[config.mk]
export PLATFORM = ihp-sg13g2
export DESIGN_NAME = commu_rx_word
export DESIGN_NICKNAME = d
export VERILOG_FILES = /design/src/rtl/commu_pkg.sv /design/src/rtl/commu_sync.sv /design/src/rtl/commu_rx_word.sv
export SDC_FILE = /design/constraint.sdc
export NUM_CORES = 1
export LEC_CHECK = 0
export BUFFER_PORTS_ARGS = -buffer_cell sg13g2_buf_2
export CAP_MARGIN = 10
export CORE_ASPECT_RATIO = 1.5
export CORE_UTILIZATION = 40
export CTS_CLUSTER_SIZE = 5
export DETAILED_ROUTE_END_ITERATION = 10
export HOLD_SLACK_MARGIN = 0.12
export PLACE_DENSITY = 0.69
export SYNTH_ARGS = -nofsm -noshare
export SYNTH_HDL_FRONTEND = slang
export SYNTH_SLANG_ARGS = --single-unit
[constraint.sdc]
create_clock -name clk_sys -period 2 [get_ports clk_sys]
set_clock_uncertainty 0.15 [all_clocks]
set_input_delay 0.2 -clock clk_sys [delete_from_list [all_inputs] [get_ports clk_sys]]
set_output_delay 0.2 -clock clk_sys [all_outputs]
set_load 0.01 [all_outputs]
[src/rtl/commu_pkg.sv]
// Shared constants and types for the commu line receiver.
// Holds the state encoding, word/counter widths and the period clamp helper.
package commu_pkg;

  localparam int   COMMU_DW         = 16;
  localparam int   COMMU_MIN_PERIOD = 4;
  localparam int   COMMU_CNT_W      = 20;
  localparam int   COMMU_IDX_W      = 5;
  localparam logic COMMU_IDLE_LVL   = 1'b1;

  typedef enum logic [2:0] {
    IDLE    = 3'd0,
    START   = 3'd1,
    DATA    = 3'd2,
    STOP    = 3'd3,
    WAIT_HI = 3'd4
  } commu_state_e;

  function automatic logic [COMMU_CNT_W-1:0] commu_clamp_period(
    input logic [COMMU_CNT_W-1:0] p,
    input logic [COMMU_CNT_W-1:0] pmin
  );
    return (p < pmin) ? pmin : p;
  endfunction

endpackage

[src/rtl/commu_sync.sv]
// Multi-flop synchronizer for the asynchronous rx line.
// Resets to the line idle level so a reset never looks like a start bit.
module commu_sync
  import commu_pkg::*;
#(
  parameter int STAGES = 2
) (
  input  logic clk_sys,
  input  logic rst,
  input  logic i_d,
  output logic o_q
);

  logic [STAGES-1:0] r_ff;

  always_ff @(posedge clk_sys) begin
    if (rst) r_ff <= {STAGES{COMMU_IDLE_LVL}};
    else     r_ff <= {r_ff[STAGES-2:0], i_d};
  end

  assign o_q = r_ff[STAGES-1];

endmodule

[src/rtl/commu_rx_word.sv]
// Serial word receiver: start + DW data bits (MSB first) + stop, bit time set by tbit_period.
// Emits a one-cycle rx_vld with the word, or a one-cycle rx_err on a framing error.
module commu_rx_word
  import commu_pkg::*;
#(
  parameter int DW          = COMMU_DW,
  parameter int SYNC_STAGES = 2,
  parameter int MIN_PERIOD  = COMMU_MIN_PERIOD
) (
  input  logic                   clk_sys,
  input  logic                   rst,
  input  logic                   rx,
  input  logic                   en,
  input  logic [COMMU_CNT_W-1:0] tbit_period,
  output logic [DW-1:0]          rx_data,
  output logic                   rx_vld,
  output logic                   rx_err,
  output logic                   rx_busy
);

  logic w_rxs;
  logic w_fall;
  logic [COMMU_CNT_W-1:0] w_period;
  logic [COMMU_CNT_W-1:0] w_half_m1;

  commu_state_e           r_state;
  logic                   r_rxs_d;
  logic [COMMU_CNT_W-1:0] r_period;
  logic [COMMU_CNT_W-1:0] r_cnt;
  logic [COMMU_IDX_W-1:0] r_idx;
  logic [DW-1:0]          r_shift;
  logic [DW-1:0]          r_data;
  logic                   r_vld;
  logic                   r_err;

  commu_sync #(.STAGES(SYNC_STAGES)) u_sync (
    .clk_sys (clk_sys),
    .rst     (rst),
    .i_d     (rx),
    .o_q     (w_rxs)
  );

  assign w_fall    = r_rxs_d & ~w_rxs;
  assign w_period  = commu_clamp_period(tbit_period, COMMU_CNT_W'(MIN_PERIOD));
  // First sample lands half a bit after the edge; counter reaches 0 on the sample cycle.
  assign w_half_m1 = (w_period >> 1) - COMMU_CNT_W'(1);

  always_ff @(posedge clk_sys) begin
    if (rst) begin
      r_state  <= IDLE;
      r_rxs_d  <= COMMU_IDLE_LVL;
      r_period <= '0;
      r_cnt    <= '0;
      r_idx    <= '0;
      r_shift  <= '0;
      r_data   <= '0;
      r_vld    <= 1'b0;
      r_err    <= 1'b0;
    end else begin
      r_rxs_d <= w_rxs;
      r_vld   <= 1'b0;
      r_err   <= 1'b0;
      if (!en) begin
        r_state <= IDLE;
      end else begin
        unique case (r_state)
          IDLE: begin
            if (w_fall) begin
              r_period <= w_period;
              r_cnt    <= w_half_m1;
              r_state  <= START;
            end
          end
          START: begin
            if (r_cnt == '0) begin
              if (w_rxs) begin
                r_state <= IDLE;
              end else begin
                r_state <= DATA;
                r_cnt   <= r_period - COMMU_CNT_W'(1);
                r_idx   <= '0;
              end
            end else begin
              r_cnt <= r_cnt - COMMU_CNT_W'(1);
            end
          end
          DATA: begin
            if (r_cnt == '0) begin
              r_shift <= {r_shift[DW-2:0], w_rxs};
              r_cnt   <= r_period - COMMU_CNT_W'(1);
              if (r_idx == COMMU_IDX_W'(DW-1)) r_state <= STOP;
              else                             r_idx   <= r_idx + COMMU_IDX_W'(1);
            end else begin
              r_cnt <= r_cnt - COMMU_CNT_W'(1);
            end
          end
          STOP: begin
            if (r_cnt == '0) begin
              if (w_rxs) begin
                r_data  <= r_shift;
                r_vld   <= 1'b1;
                r_state <= IDLE;
              end else begin
                r_err   <= 1'b1;
                r_state <= WAIT_HI;
              end
            end else begin
              r_cnt <= r_cnt - COMMU_CNT_W'(1);
            end
          end
          // Break holds the line low; wait for idle so no false start is seen.
          WAIT_HI: begin
            if (w_rxs) r_state <= IDLE;
          end
          default: r_state <= IDLE;
        endcase
      end
    end
  end

  assign rx_data = r_data;
  assign rx_vld  = r_vld;
  assign rx_err  = r_err;
  assign rx_busy = (r_state != IDLE);

endmodule

==> impl_results.md, run 1 <==
- Via/cell ratio: ~6.3
- Final Critical Period: about 1900 ps
- Mapped Area: slightly above 0.009 sq mm
- Final net count: 828
- CTS tree: done
- # diodes: 0
- Final setup margin: roughly 58 ps
- Clock Root Buffer: buf_8
- CP required: 2030 ps
- Endpoints failing setup: 0
- Critical Path Source: tbit_period[14]
- Sequential area share after synthesis: 0.452
- Area Growth Syn to Fin: 23.8%
- Via count: 5153
- RSZ-0062 raised after global routing: false
- Number of clock sinks: 85
- Top cells by area, synth: dfrbpq_1, nand2_1, a21oi_1
- Die Ht: around 220 microns
- PD cells: 399 mW/mm^2
- Vias in the first global route: 4909
- Clk slew on worst S/H paths: 30 ps
- Cts bufs inserted: 17
- H-Tree Depth: 4
- GRT Metal2 Usage: 0.231
- Drt first-iter violations: 292
- Initial antenna violation count: 0
- Upper clock frequency limit: 515 MHz
- Crit share post-route: 0.971
- Startpoint types: input pin
- Core area: roughly 0.022 sq mm
- Floorplan row count: 48
- WHS Path Cells: 2
- Hpwl dp: 16000 microns
- Initial DRT Pass Iterations: 5
- Synth cell types: 35
- Worst slew margin: 0.837
- Gr busiest metal: Metal2
- Setup CP Type: in2reg
- Remaining DRCs: 0
- Worst Setup End Kind: flop
- Post-CTS sizing: 0
- Post-CTS Setup Bufs: 0
- Synth warn: 1
- Metal4 Usage GRT: 0.00470
- Share of cells above drive strength 1: 0.0923
- Die Wd: 159 microns
- FF-to-FF End: r_cnt[10]
- CP arrival: 1970 ps
- Bufs on Longest Clock Path: 2
- DRT antenna net count: 0
- Gr usage total: 0.0789
- FILL cells: 1330
- GR Metal3 Demand/Resource: 0.0980
- Die area: 0.0351 sq mm
- R2R setup slack: between 200 and 250 ps
- PortBufs: 42
- Post-synth top flop: dfrbpq_1
- Max FO, Critical Path: 5
- Total grt overflow: 0
- R2R depth: 8
- Skew-Pair Late Insertion Delay: 300 ps
- Syn Inst Count: 626
- Setup WS pre-CTS: 191 ps
- GPL Wtd Cong: 0.503
- Failing checks: max-fanout violations
- Starting density of the core: 0.412
- Synthesized area per cell: 14.7 sq um
- Commonest non-fill, non-tap cell in the layout: nand2_1
- Largest net degree at the start of global routing: 17
- Max-fanout violation count: 1
- Tap cells: 0
- Setup_tns: 0 ps
- RR Startpoint: r_cnt[0]
- Cell taking the most area after synthesis: dfrbpq_1
- Top-area cell type share of the netlist area: 0.452
- Instance area at placement: 0.0102 sq mm
- Final Hold Fails: 0
- Worst Tran Pin Value: 408 ps
- Pwr Total: 0.00456 W
- Final WL: between 20000 and 25000 microns
- Final Slew Violations: 0
- First-pass GRT wire length: about 32000 microns
- Status: finished, violations left
- Worst hold path type: reg2reg
- Most frequent cells in the layout: nand2_1, dfrbpq_1, tiehi
- Seq cells post-synth: 85
- Post-Layout Inst Area: 0.0114 sq mm
- I/O Pins: 43
- Leakage: 736 nW
- CP Capture Point: r_cnt[3]
- Max_cap viols: 0
- Wirelength per Cell: 24.7 microns
- Peak VDD IR: ~4.0 mV
-- flip-flops by register name, indices dropped and copies added, names as in the netlist --
| name | count |
|---|---|
| r_idx | 5 |
| r_cnt | 20 |
| rx_vld | 1 |
| r_shift | 16 |
| r_period | 20 |
| r_state | 3 |
| u_sync.r_ff | 2 |
| rx_err | 1 |
| rx_data | 16 |
| r_rxs_d | 1 |
-- cell usage after synthesis (all sizes together), types with 4 or more instances --
cell type,instances
nand2,127
dfrbpq,85
a21oi,75
o21ai,55
buf,47
nor2,34
nor3,23
nor4,21
nand3,18
a221oi,16
inv,15
or2,15
xor2,11
nand4,10
or4,9
nand2b,8
nor2b,8
xnor2,8
a21o,7
a22oi,7
and2,7
and3,4
and4,4
nand3b,4
or3,4
-- worst min-delay path by stage --
stage,startpoint,end,slack [ps]
2_1_floorplan,r_idx[4],r_idx[4],110
3_3_place_gp,r_idx[4],r_idx[4],120
3_5_place_dp,u_sync.r_ff[0],u_sync.r_ff[1],120
4_1_cts,rx_data[2],rx_data[2],140
5_1_grt,rx_data[2],rx_data[2],160
6_report,rx_data[2],rx_data[2],140
-- area by class of cell --
type | instances | area [sq um] | area share
Sequential cell | 85 | 4160 | 0.365
Inverter | 15 | 81.6 | 0.00715
Timing Repair Buffer | 122 | 1190 | 0.104
Clock inverter | 11 | 59.9 | 0.00524
Multi-Input combinational cell | 478 | 4550 | 0.399
Clock buffer | 17 | 749 | 0.0656
Tie cell | 85 | 617 | 0.0540
-- layer usage --
metal,wire [microns],part of all wire
Metal5,0,0
Metal4,1660,0.082
Metal3,7300,0.36
Metal2,11100,0.55
-- power breakdown --
part	internal [W]	total (W)	switching [W]
combinational	0.000167	0.000430	0.000263
clock	0.00121	0.00177	0.000560
sequential	0.00233	0.00235	0.0000209
-- what timing repair did --
action                                  in CTS  in global routing
hold endpoints to repair                    54                  0
hold buffers                                24                  0
endpoints found under the setup margin       0                  1
-- cells by family (layout without fill, tap and decap cells) --
logic type / after synthesis / count (layout) / synth area share
compound gates: 160 / 160 / 0.173
xor+xnor: 19 / 19 / 0.0299
buf+inv: 62 / 165 / 0.0537
flops: 85 / 85 / 0.452
mux: 3 / 3 / 0.00590
other cells: 1 / 85 / 0.000787
simple gates: 296 / 296 / 0.285
-- per-stage QoR --
step	utilization	std cells	hold slack (ps)
global placement	0.456	761	121
detailed placement	0.456	761	124
global route	0.510	813	159
CTS	0.510	813	144
floorplan	-	710	108
finish	0.510	813	141
-- critical path, cell delays in order --
cell	delay, ps
dlygate4sd3_1	370
buf_2	100
nor4_1	330
nand4_1	330
nor2_1	270
o21ai_1	120
a221oi_1	170
o21ai_1	80
(Power assumes the default switching activity.)
==> run 2, diff against run 1 <==
clock period = 2.2 ns   (was 2 ns; I/O delays follow)
==> run 2 against run 1 <==
The run still ends with max-fanout violations unresolved. Critical path depth is 1 lower. Total power shrank 9.1%. Setup slack better by 160 ps. Critical path type is now reg2reg.
==> impl_results.md, run 2 (same netlist as run 1, synthesis figures left out) <==
- Final Hold Fails: 0
- CTS tree: done
- Wirelength per Cell: about 25 microns
- HP Start: r_idx[4]
- Die area: 0.0351 sq mm
- Metal4 wire len: between 1500 and 2000 microns
- R2R setup slack: 220 ps
- Core area: 0.0224 sq mm
- Remaining DRCs: 0
- Failing checks: max-fanout violations
- Share of cells above drive strength 1: 0.0879
- Initial DRT Pass Iterations: 4
- Util after Layout: 0.507
- Clock share of power: 0.389
- Peak VDD IR: ~4.6 mV
- Most frequent cells in the layout: nand2_1, dfrbpq_1, tiehi
- FILL cells: 1326
- Post-Layout Inst Area: 0.0114 sq mm
- Hpwl dp: 16000 microns
- Comb power frac: 0.094
- DR WL Metal3: 7090 microns
- Setup CP Type: reg2reg
- Die Wd: 159 microns
- Worst Tran Pin Value: about 430 ps
- Upper clock frequency limit: 504 MHz
- Tap cells: 0
- FF-to-FF End: r_shift[11]
- PD cells: around 360 mW/mm^2
- R2R depth: 7
- Endpoints failing setup: 0
- Final net count: 823
- Hold_buf cts: 23
- # diodes: 0
- Final WL: 20200 microns
- Crit share post-route: 0.901
- Number of clock sinks: 85
- Instance area at placement: 0.0102 sq mm
- Floorplan row count: 48
- RSZ-0062 raised after global routing: false
- Post-CTS sizing: 0
- Worst hold path type: reg2reg
- Setup_tns: 0 ps
- Max FO, Critical Path: 8
- Via count: 5098
- Sequential share of power: 0.516
- Area Growth Syn to Fin: 23.2%
- Cts bufs inserted: 17
- CP arrival: 2000 ps
- GPL Wtd Cong: 0.494
- Hold Path End: r_idx[4]
- I/O Pins: 43
- Largest net degree at the start of global routing: 17
- Switching Fraction: 0.186
- Clk slew on worst S/H paths: 30 ps
- Startpoint types: flop
- Worst Setup End Kind: flop
- First-pass GRT wire length: 31600 microns
- Hold slack: 133 ps
- CP required: 2210 ps
- PortBufs: 42
- Skew-Pair Late Insertion Delay: 300 ps
- Via/cell ratio: 6.31
- Die Ht: about 220 microns
- Initial antenna violation count: 0
- Leakage: about 740 nW
- P_sw: just under 0.0008 W
- Final Slew Violations: 0
- Total grt overflow: 0
- H-Tree Depth: 4
- Bufs on Longest Clock Path: 2
- Status: finished, violations left
- P_int: 0.00337 W
- RR Startpoint: r_cnt[0]
- Worst slew margin: 0.828
- Vias in the first global route: 4781
- Max_cap viols: 0
- Commonest non-fill, non-tap cell in the layout: nand2_1
- Gr usage total: 0.0789
- WHS Path Cells: 2
- Post-CTS Setup Bufs: 0
- Clock Root Buffer: buf_8
- Max-fanout violation count: 1
- Starting density of the core: 0.412
- Final Critical Period: between 1500 and 2000 ps
- Largest registers: r_cnt x20, r_period x20
- Drt first-iter violations: ~360
- DRT antenna net count: 0
- Wire length on Metal2: 11200 microns
[run 2: cell types whose count changed in the layout (fill, tap and decap cells not counted), sizes merged]
| cell | previous run | this run |
|---|---|---|
| dlygate4sd3 | 24 | 23 |
| buf | 115 | 111 |
[run 2: worst max-delay path by stage]
stage	depth (start not counted)	endpoint	slack [ps]	from
2_1_floorplan	9	r_idx[1]	530	r_cnt[0]
3_5_place_dp	7	r_shift[9]	250	r_cnt[0]
4_1_cts	7	r_shift[9]	190	r_cnt[0]
6_report	7	r_shift[11]	220	r_cnt[0]
5_1_grt	7	r_shift[9]	40	r_cnt[0]
3_3_place_gp	7	r_shift[10]	360	r_cnt[0]
[run 2: worst max-delay path: stages, from the launching register on]
cell and delay [ps]:
dfrbpq_1 230, nor4_2 260, and4_1 240, nand4_1 340
nor2_2 220, buf_1 220, nand2_1 110, a21oi_1 90
[run 2: metrics by stage]
step / setup slack, ps / power (W) / instances
6_report: 217 / 0.00414 / 808
3_5_place_dp: 247 / 0.00251 / 757
4_1_cts: 191 / 0.00417 / 808
2_1_floorplan: 531 / 0.00242 / 710
3_3_place_gp: 358 / 0.00251 / 757
5_1_grt: 35.8 / 0.00427 / 808
[run 2: routing by layer]
metal	GRT usage	share of wire
Metal2	0.235	0.56
Metal3	0.0933	0.35
Metal4	0.00758	0.089
Metal5	0	0.0017
[run 2: cell type report]
cell class              instances  area (sq um)  share of cell area
clock buffers                  17           749              0.0660
clock inverters                11          59.9             0.00527
multi-input cells             478          4550               0.401
repair buffers                117          1130              0.0998
tie cells                      85           617              0.0543
flip-flops and latches         85          4160               0.367
inverters                      15          81.6             0.00719
[run 2: power groups by stage]
stage               clock (W)  sequential (W)  combinational, W
floorplan                   0         0.00215          0.000266
global placement            0         0.00216          0.000353
detailed placement          0         0.00216          0.000358
CTS                   0.00164         0.00214          0.000386
global route          0.00170         0.00214          0.000431
finish                0.00161         0.00214          0.000391
